[src/rtl/upper_uart_tx.sv]
`default_nettype none
// ============================================================================
// Module  : upper_uart_tx
// Brief   : Byte FIFO feeding a UART 8N1 transmitter (LSB first, back-to-back)
// Rev     : 1.0  initial release
// ============================================================================
module upper_uart_tx #(
  parameter int CLKS_PER_BIT = 16,
  parameter int FIFO_AW      = 2
) (
  input  logic               clk,
  input  logic               rst,
  input  logic [7:0]         in_data,
  input  logic               in_valid,
  output logic               in_ready,
  output logic               tx,
  output logic               busy,
  output logic [FIFO_AW:0]   fifo_count
);

  localparam int DEPTH = 2 ** FIFO_AW;
  localparam int BW    = (CLKS_PER_BIT > 2) ? $clog2(CLKS_PER_BIT) : 1;
  localparam logic [BW-1:0]    BAUD_LAST  = BW'(CLKS_PER_BIT - 1);
  localparam logic [FIFO_AW:0] FULL_COUNT = (FIFO_AW + 1)'(DEPTH);

  typedef enum logic [1:0] {
    IDLE  = 2'd0,
    START = 2'd1,
    DATA  = 2'd2,
    STOP  = 2'd3
  } state_t;

  state_t               state, state_n;
  logic [BW-1:0]        baud_cnt, baud_cnt_n;
  logic [2:0]           bit_idx, bit_idx_n;
  logic [7:0]           shift, shift_n;
  logic                 tx_n;
  logic                 baud_last;
  logic                 push, pop;
  logic                 fifo_nonempty;
  logic [7:0]           mem [DEPTH];
  logic [FIFO_AW-1:0]   wr_ptr, rd_ptr;

  assign in_ready      = (fifo_count != FULL_COUNT);
  assign fifo_nonempty = (fifo_count != '0);
  assign push          = in_valid & in_ready;
  assign baud_last     = (baud_cnt == BAUD_LAST);
  assign busy          = (state != IDLE) | fifo_nonempty;

  // Storage has no reset; validity is tracked by the count and pointers.
  always_ff @(posedge clk) begin
    if (push) begin
      mem[wr_ptr] <= in_data;
    end
  end

  always_ff @(posedge clk or posedge rst) begin
    if (rst) begin
      wr_ptr     <= '0;
      rd_ptr     <= '0;
      fifo_count <= '0;
    end else begin
      if (push) begin
        wr_ptr <= wr_ptr + 1'b1;
      end
      if (pop) begin
        rd_ptr <= rd_ptr + 1'b1;
      end
      case ({push, pop})
        2'b10:   fifo_count <= fifo_count + 1'b1;
        2'b01:   fifo_count <= fifo_count - 1'b1;
        default: fifo_count <= fifo_count;
      endcase
    end
  end

  always_ff @(posedge clk or posedge rst) begin
    if (rst) begin
      state    <= IDLE;
      baud_cnt <= '0;
      bit_idx  <= '0;
      shift    <= '0;
      tx       <= 1'b1;
    end else begin
      state    <= state_n;
      baud_cnt <= baud_cnt_n;
      bit_idx  <= bit_idx_n;
      shift    <= shift_n;
      tx       <= tx_n;
    end
  end

  always_comb begin
    state_n    = state;
    baud_cnt_n = baud_cnt;
    bit_idx_n  = bit_idx;
    shift_n    = shift;
    pop        = 1'b0;
    tx_n       = 1'b1;

    if (state != IDLE) begin
      baud_cnt_n = baud_last ? '0 : baud_cnt + BW'(1);
    end

    case (state)
      IDLE: begin
        if (fifo_nonempty) begin
          pop        = 1'b1;
          shift_n    = mem[rd_ptr];
          baud_cnt_n = '0;
          state_n    = START;
        end
      end
      START: begin
        if (baud_last) begin
          bit_idx_n = '0;
          state_n   = DATA;
        end
      end
      DATA: begin
        if (baud_last) begin
          shift_n = {1'b0, shift[7:1]};
          if (bit_idx == 3'd7) begin
            state_n = STOP;
          end else begin
            bit_idx_n = bit_idx + 3'd1;
          end
        end
      end
      STOP: begin
        // Reload straight from the stop bit so queued bytes leave with no idle gap.
        if (baud_last) begin
          if (fifo_nonempty) begin
            pop     = 1'b1;
            shift_n = mem[rd_ptr];
            state_n = START;
          end else begin
            state_n = IDLE;
          end
        end
      end
      default: state_n = IDLE;
    endcase

    case (state_n)
      START:   tx_n = 1'b0;
      DATA:    tx_n = shift_n[0];
      default: tx_n = 1'b1;
    endcase
  end

endmodule
`default_nettype wire
[config.mk]
export PLATFORM = ihp-sg13g2
export DESIGN_NAME = upper_uart_tx
export DESIGN_NICKNAME = d
export VERILOG_FILES = /design/src/rtl/upper_uart_tx.sv
export SDC_FILE = /design/constraint.sdc
export NUM_CORES = 1
export LEC_CHECK = 0
export BUFFER_PORTS_ARGS = -buffer_cell sg13g2_buf_2
export CAP_MARGIN = 30
export CORE_ASPECT_RATIO = 0.7
export CORE_MARGIN = 18
export CORE_UTILIZATION = 50
export DETAILED_ROUTE_END_ITERATION = 10
export PLACE_DENSITY = 0.7
export SETUP_SLACK_MARGIN = 0.5
export SYNTH_ARGS = -nofsm -noshare
export SYNTH_HDL_FRONTEND = slang
export SYNTH_SLANG_ARGS = --single-unit
[constraint.sdc]
create_clock -name clk -period 1.75 [get_ports clk]
set_input_delay 0.0875 -clock clk [delete_from_list [all_inputs] [get_ports clk]]
set_output_delay 0.0875 -clock clk [all_outputs]
set_load 0.01 [all_outputs]
Yosys cells after proc, flatten, opt, wreduce, memory -nomap -nowiden
Memories as Yosys holds them, arrays and structs flattened.
Index checks and enable logic that the tools add are counted.
W data, S select, Z words.
{"block": "totals", "ff_bits": 25, "mem_bits_rw": 32, "out_inout_bits": 6, "n_memories": 1, "elab_cells": 66, "input_bits": 11}
{"block": "op_classes", "mux": 26, "add_sub_neg": 6, "reduce_logical": 8, "n_eq_ne": 14, "bitwise_logic": 2}
{"name": "mem", "words": 4, "word_bits": 8, "read_ports": 1, "rd_clocked_by_memory_dff": 0, "write_ports": 1, "line_no": "41", "source": "logic [7:0] mem [DEPTH];"}
{"operator": "$mux W8", "n": 3}
{"operator": "$pmux W8 S3", "n": 1}
{"operator": "$mux W4", "n": 4}
{"operator": "$pmux W3 S2", "n": 2}
{"operator": "$mux W2", "n": 5}
{"operator": "$mux W3", "n": 3}
{"operator": "$eq A2 B2 Y1 const B", "n": 4}
{"operator": "$ne A2 B2 Y1 const B", "n": 4}
{"operator": "$pmux W2 S4", "n": 1}
{"operator": "$add A3 B1 Y3 const B", "n": 2}
{"operator": "$eq A2 B1 Y1 const B", "n": 3}
{"operator": "$reduce_bool A2 Y1", "n": 3}
{"operator": "$reduce_bool A3 Y1", "n": 2}
{"operator": "$mux W1", "n": 5}
{"operator": "$add A2 B1 Y2 const B", "n": 2}
{"operator": "$add A4 B1 Y4 const B", "n": 1}
{"operator": "$eq A4 B4 Y1 const B", "n": 1}
{"operator": "$pmux W1 S2", "n": 2}
{"operator": "$reduce_and A4 Y1", "n": 1}
{"operator": "$eq A3 B3 Y1 const B", "n": 1}
{"operator": "$ne A3 B3 Y1 const B", "n": 1}
{"operator": "$reduce_and A3 Y1", "n": 1}
{"operator": "$sub A3 B1 Y3 const B", "n": 1}
{"operator": "$logic_not A2 Y1", "n": 1}
{"operator": "other kinds (2)", "n": 2}

Logic depth before layout (Yosys ltp)
Gate-level depths: netlist of run 1.
{"block": "depth", "depth_word": 6, "mapped_depth": 7, "depth_no_buf": 5}

Least setup slack after synthesis of run 1
OpenSTA, ideal clock, no wires.
{"block": "synth_path", "path_kind": "register -> register", "from": "reg baud_cnt[0]", "to": "reg fifo_count[1]", "setup_time_ps": 125, "path_stages_with_launch": 8, "arrival_time_ps": 1015, "n_path_buf": 2, "slack_ps": 611, "synth_period_minus_slack_ps": 1139, "t_required_ps": 1625, "cell_sequence": "dfrbpq_1 > nand4_1 > buf_4 > o21ai_1 > and2_1 > buf_8 > mux2_1 > xnor2_1"}
{"block": "synth_between", "elab_chain_cells": 5}
{"item": "start, declared", "line_no": "34", "source": "logic [BW-1:0] baud_cnt, baud_cnt_n;"}
{"item": "start signal, assigned", "line_no": "86", "source": "baud_cnt <= baud_cnt_n;"}
{"item": "$eq A4 B4 Y1 (*)", "line_no": "47", "source": "assign baud_last = (baud_cnt == BAUD_LAST);"}
{"item": "$mux W1 (*)", "line_no": "132", "source": "if (baud_last) begin"}
{"item": "$pmux W1 S2 (*)", "line_no": "105", "source": "case (state)"}
{"item": "$eq A2 B1 Y1 or $eq A2 B2 Y1 (tied branches)", "line_no": "69", "source": "case ({push, pop})"}
{"item": "$pmux W3 S2 or $reduce_bool A2 Y1 (tied branches)"}
{"item": "end signal, assigned", "line_no": "70", "source": "2'b10: fifo_count <= fifo_count + 1'b1;"}
{"item": "end signal, assigned", "line_no": "71", "source": "2'b01: fifo_count <= fifo_count - 1'b1;"}
{"item": "end signal, assigned", "line_no": "72", "source": "default: fifo_count <= fifo_count;"}
{"item": "end, declared", "line_no": "18", "source": "output logic [FIFO_AW:0] fifo_count"}
Every way passes the cells marked *; elsewhere a longest branch is shown, timed or not.
A chain may end at the register's enable or synchronous reset.

Worst setup path after layout of run 1
{"block": "layout_path", "from": "reg baud_cnt[2]", "to": "reg fifo_count[1]"}
Same word-level chain as after synthesis.

==> results of run 1 <==
[per-stage QoR]
step	power, W	instances	util	hold WS, ns
finish	0.00533	320	0.636	0.0458
global route	0.00561	320	0.636	0.0479
CTS	0.00533	316	0.631	0.0361
detailed placement	0.00420	279	0.565	0.267
global placement	0.00417	279	0.565	0.265
floorplan	0.00389	258	-	0.217
[cell usage after synthesis (all sizes together)]
cell and count:
a21o 1, xnor2 7, a22oi 9, a21oi 8, and2 2, nor2b 3, buf 11, nand2b 2
dfrbpq 57, mux4 8, and3 1, nand2 26, nor3 4, or2 3, nor2 10, mux2 34
nand4 2, tiehi 1, inv 9, xor2 3, nand3b 1, o21ai 14, nand3 7, a221oi 4
[layout by cell type, fill, tap and decap left out]
master | netlist | final
nand3b_1 | 1 | 1
buf_8 | 1 | 16
a221oi_1 | 4 | 4
a21o_1 | 1 | 1
nor3_1 | 1 | 1
a22oi_1 | 9 | 9
xor2_1 | 3 | 3
buf_1 | 5 | 18
nor2b_1 | 3 | 3
xnor2_1 | 7 | 7
buf_4 | 1 | 2
a21oi_1 | 7 | 7
and3_1 | 1 | 1
dfrbpq_2 | 0 | 1
mux4_1 | 8 | 8
or2_1 | 2 | 2
mux2_1 | 34 | 34
dlygate4sd3_1 | 0 | 8
and2_2 | 0 | 1
nand4_1 | 2 | 2
inv_1 | 9 | 16
dfrbpq_1 | 57 | 56
nand3_1 | 7 | 7
nor2_1 | 10 | 6
nor2_2 | 0 | 4
a21oi_2 | 1 | 1
nand2b_1 | 2 | 2
nand2_1 | 26 | 26
buf_2 | 4 | 22
o21ai_1 | 14 | 14
and2_1 | 2 | 1
tiehi | 1 | 32
nor3_2 | 3 | 3
or2_2 | 1 | 1
[worst max-delay path by stage]
stage	from	endpoint	slack, ns	cells after the start
2_1_floorplan	baud_cnt[0]$_DFF_PP0_	fifo_count[1]$_DFFE_PP0P_	0.61	7
4_1_cts	fifo_count[0]$_DFFE_PP0P_	mem[0][0]$_DFFE_PP_	0.51	6
5_1_grt	baud_cnt[0]$_DFF_PP0_	fifo_count[1]$_DFFE_PP0P_	0.49	6
3_3_place_gp	fifo_count[0]$_DFFE_PP0P_	shift[3]$_DFFE_PP0P_	0.40	6
3_5_place_dp	fifo_count[0]$_DFFE_PP0P_	shift[2]$_DFFE_PP0P_	0.38	6
6_report	baud_cnt[2]$_DFF_PP0_	fifo_count[1]$_DFFE_PP0P_	0.56	6
[layout make-up]
class                   count  share of cell area
flip-flops and latches     57               0.469
multi-input cells         149               0.332
repair buffers             49              0.0798
clock buffers              17              0.0658
tie cells                  32              0.0390
inverters                   9             0.00822
clock inverters             7             0.00639
[flip-flops by register name, summed over array words and instances, names as in the netlist]
signal,cells
baud_cnt,4
bit_idx,3
fifo_count,3
mem,32
rd_ptr,2
shift,8
state,2
tx,1
wr_ptr,2
[repair_timing]
action	in CTS	in global routing
hold endpoints to repair	32	0
resized for setup	4	7
hold buffers	8	0
endpoints found under the setup margin	30	28
pin swaps	1	3
gates cloned	0	0
setup buffers	5	4
[worst min-delay path: stages]
cell and delay [ns]:
buf_2 0.06, nand2_1 0.03, mux2_1 0.10, xnor2_1 0.05
[logic make-up (layout without fill, tap and decap cells)]
family | Yosys count | after routing | share of synthesized area
multiplexers | 42 | 42 | 0.187
AO/OA/AOI/OAI | 36 | 36 | 0.0759
AND/OR/NAND/NOR | 61 | 61 | 0.106
flip-flops | 57 | 57 | 0.567
XOR/XNOR | 10 | 10 | 0.0295
other | 1 | 32 | 0.00147
buffers and inverters | 20 | 82 | 0.0324
[report_power, final]
group,internal (W),switching [W]
clock network,0.000698,0.000379
logic,0.000791,0.000546
registers,0.00261,0.000304
[layer usage]
metal	vias to the layer above	track usage	share of wire
Metal1	1009	-	-
Metal2	850	0.144	0.50
Metal3	23	0.109	0.49
Metal4	0	0	0.0099
Metal5	-	0	0
==> reports/qor.txt, run 1 <==
Max-slew violations: 0
Cell area power density: 894 nW/um^2
Max-fanout violation count: 1
Worst EP required: 1.95 ns
Final WL: 7650 um
CP cell instances: nand4_1, buf_1, o21ai_1, and2_2, mux2_1, xnor2_1
Yosys top cell area share: 0.567
Outcome: finished, violations left
RSZ-0062 raised after global routing: false
Post-route cell area: 5960 um^2
Total gr overflow: 0
# rows: 21
Cell accounting for the most synthesized area: dfrbpq_1
Hold Startpoint: in_valid
Final period utilization: 0.678
Crit end category: flip-flop
Clk Latency, worst-skew pair: 0.33 ns
Synth Instances: 227
CTS tree: built
Reg-to-reg critical path startpoint: baud_cnt[2]$_DFF_PP0_
First-pass DRT Iterations: 4
Tap cells: 0
CP arrival: 1.39 ns
CTS Sinks: 57
Antenna violations before repair: 0
Final setup fails: 0
Netlist Area Pre-Place: 4920 um^2
Routed Antenna Nets: 0
Final TNS setup: 0 ns
Seq/Total Area, Yosys: 0.567
Wire length per cell: 23.9 um
Flip-flop and latch area: 2790 um^2
Layout area overhead: 21.1%
CP bufs+invs: 1
DRT iter0 DRCs: 65
Via count: 1882
Top cells by area, synth: dfrbpq_1, mux2_1, mux4_1
Static Leak: 257 nW
CP max-delay cell: dfrbpq_1
Clock-pin slew on the worst setup and hold paths: 0.03 ns
Max cap viols: 0
CP max FO: 5
Metal4 wire length: 76 um
GRT Total Usage: 0.0622
Max Root-Sink Buffers: 2
Initial Util: 0.525
Mapped Avg Cell Area: 21.7 um^2
Die Y-Extent: 119 um
PortBufs: 16
Capturing point of the worst reg2reg path: fifo_count[1]$_DFFE_PP0P_
First-pass GRT wire length: 12500 um
I/O pins: 17
Dpl hpwl: 5400 um
Post-Place Worst Slack: 0.378 ns
Hold Fails Final Rpt: 0
Failing checks: max-fanout violations
Final setup margin: 0.563 ns
Core box area: 9370 um^2
Crit start category: flip-flop
Post-DP Area: 5300 um^2
Die footprint: 18400 um^2
Hold Path Depth: 4
Critical path type: flip-flop to flip-flop
Fill count: 434
Share of cells above drive strength 1: 0.159
Reg2reg path depth: 6
GPL Wtd Cong: 0.452
Max frequency: 843 MHz
H-Tree Depth: 4
Final min period: 1.19 ns
Metal2 wire length: 3790 um
Vias in the first global route: 2031
Largest net degree at the start of global routing: 17
N_diodes: 0
Relative slew slack: 0.884
Synthesis Warnings: 1
Clk_skew: 0.00243 ns
Nets: 326
Worst Tran Pin Value: 0.290 ns
DRC viols: 0
Max incr delay on CP: 0.22 ns
Cell variety after synth: 30
Crit path max-delay family: simple AND/OR/NAND/NOR gates
Hold EP: fifo_count[1]$_DFFE_PP0P_
Die X-Extent: 155 um
DR WL Metal3: 3780 um
VDD IR max: 9.24 mV
R2r setup slk: 0.56 ns
Register bit count reported by yosys: 57
Root Buffer: buf_4
Min-delay worst type: input pin to flip-flop
Vias/cell: 5.88
Num CTS Buffers: 17
Multi-input logic area: 1980 um^2
(Power assumes the default switching activity.)
==> run 2: changes to the inputs <==
clock period = 1.2 ns   (was 1.75 ns; I/O delays follow)
==> run 2 against run 1 <==
Compared with the run above: the flow still finishes with violations (max-fanout violations); final area grew 12%; flip-flop and latch count is the same; critical path depth grew 2; final cell count grew 14%; highest routed layer unchanged; wire length grew 13%; die area is the same; largest power group unchanged; non-clock buffer count grew 37; largest cell class unchanged; global-route usage grew 0.60 points; sequential power grew 45%; total power grew 62%.
==> reports/qor.txt, run 2 (synthesized netlist as in run 1, its figures left out) <==
Outcome: finished, violations left
Failing checks: max-fanout violations
Tap cells: 0
PortBufs: 16
RSZ-0062 raised after global routing: true
Post-Place Worst Slack: -0.00633 ns
Crit end category: flip-flop
Min-delay worst type: input pin to flip-flop
Clk Latency, worst-skew pair: 0.33 ns
Final Total Pwr: 0.00861 W
Clock-pin slew on the worst setup and hold paths: 0.03 ns
I/O pins: 17
Dpl hpwl: 5330 um
Max-slew violations: 0
Die X-Extent: 155 um
Final period utilization: 0.928
Worst EP required: 1.41 ns
First-pass DRT Iterations: 4
Layout area overhead: 35.3%
Sw Share: 0.237
Post-route cell area: 6660 um^2
Routed Antenna Nets: 0
Vias in the first global route: 2272
Nets: 363
Die footprint: 18400 um^2
Post-DP Area: 5400 um^2
# rows: 21
Post-route insts no fill: 365
Antenna violations before repair: 0
Wire length per cell: 23.7 um
Internal Pwr Total: 0.00657 W
Final setup fails: 0
Largest net degree at the start of global routing: 17
Core box area: 9370 um^2
Biggest register: mem
Clock power frac: 0.195
Post-Place Cells: 286
Hold Fails Final Rpt: 0
Vias/cell: 5.77
Worst Tran Pin Value: 0.231 ns
Initial Util: 0.525
Final TNS setup: 0 ns
Total gr overflow: 0
Sequential power share: 0.490
Comb power frac: 0.315
Static Leak: 229 nW
CP arrival: 1.33 ns
Root Buffer: buf_4
Total net switching power: 0.00204 W
VDD IR max: 14.5 mV
Max Root-Sink Buffers: 2
Final min period: 1.11 ns
Final WL: 8650 um
DRT iter0 DRCs: 111
Die Y-Extent: 119 um
Relative slew slack: 0.908
CTS Sinks: 57
Max cap viols: 0
Max frequency: 898 MHz
Number of flip-flops under the largest register name: 32
Max-fanout violation count: 1
CTS tree: built
H-Tree Depth: 4
GRT Total Usage: 0.0682
DRC viols: 0
Via count: 2106
Cell area power density: 1290 nW/um^2
Clk_skew: 0.00312 ns
N_diodes: 0
First-pass GRT wire length: 14000 um
Top flop regs: mem (32), shift (8), baud_cnt (4)
Commonest non-fill, non-tap cells in the layout: dfrbpq_1, buf_1, mux2_1, buf_8, tiehi
Crit start category: flip-flop
Num CTS Buffers: 17
Critical path type: flip-flop to flip-flop
Share of cells above drive strength 1: 0.260
CP max FO: 8
Commonest non-fill, non-tap cell in the layout: dfrbpq_1
Final setup margin: 0.0862 ns
GPL Wtd Cong: 0.470
==> run 2: what timing repair did <==
| action | CTS | global route |
|---|---|---|
| resized for setup | 46 | 11 |
| setup buffers | 35 | 4 |
| hold buffers | 8 | 0 |
| hold endpoints to repair | 32 | 0 |
| setup endpoints to repair | 62 | 61 |
| pin swaps | 19 | 13 |
==> run 2: final cells by class <==
| class | count | area, um^2 |
|---|---|---|
| clock buffers | 25 | 450 |
| clock inverters | 7 | 38.1 |
| fillers | 391 | 2710 |
| inverters | 9 | 50.8 |
| multi-input cells | 149 | 2020 |
| flip-flops and latches | 57 | 2810 |
| tie cells | 32 | 232 |
| repair buffers | 86 | 1060 |
==> run 2: per-stage QoR <==
stage | hold WS (ns) | utilization
floorplan | 0.189 | -
global placement | 0.277 | 0.576
detailed placement | 0.276 | 0.576
CTS | 0.00313 | 0.703
global route | 0.0000748 | 0.711
finish | 0.0195 | 0.711
==> run 2: final timing paths <==
check	end	start	depth (start not counted)	slack, ns
min in group asynchronous	fifo_count[0]$_DFFE_PP0P_	rst	2	0.10
min reg2reg	shift[4]$_DFFE_PP0P_	shift[5]$_DFFE_PP0P_	2	0.28
min	fifo_count[1]$_DFFE_PP0P_	in_valid	4	0.02
max reg2reg	shift[6]$_DFFE_PP0P_	baud_cnt[1]$_DFF_PP0_	8	0.09
max	shift[6]$_DFFE_PP0P_	baud_cnt[1]$_DFF_PP0_	8	0.09
max in group asynchronous	bit_idx[2]$_DFFE_PP0P_	rst	3	0.80
==> run 2: worst max-delay path, cell delays in order (launching register included) <==
cell,delay (ns)
dfrbpq_2,0.19
nand4_1,0.13
buf_1,0.11
o21ai_1,0.13
and2_2,0.18
buf_8,0.10
buf_1,0.07
a22oi_1,0.05
nand2_1,0.04
==> run 2: layer usage <==
layer	vias up	routed length [um]	GRT usage
Metal5	-	0	0
Metal4	0	225	0.00127
Metal3	42	4110	0.116
Metal2	970	4320	0.161
Metal1	1094	-	-
==> run 2: power groups by stage <==
| stage | Clock, W | Sequential (W) | Combinational [W] |
|---|---|---|---|
| after floorplan | 0 | 0.00411 | 0.00162 |
| after global placement | 0 | 0.00425 | 0.00193 |
| after detailed placement | 0 | 0.00427 | 0.00194 |
| after CTS | 0.00170 | 0.00422 | 0.00258 |
| after global routing | 0.00178 | 0.00430 | 0.00293 |
| final | 0.00168 | 0.00422 | 0.00272 |
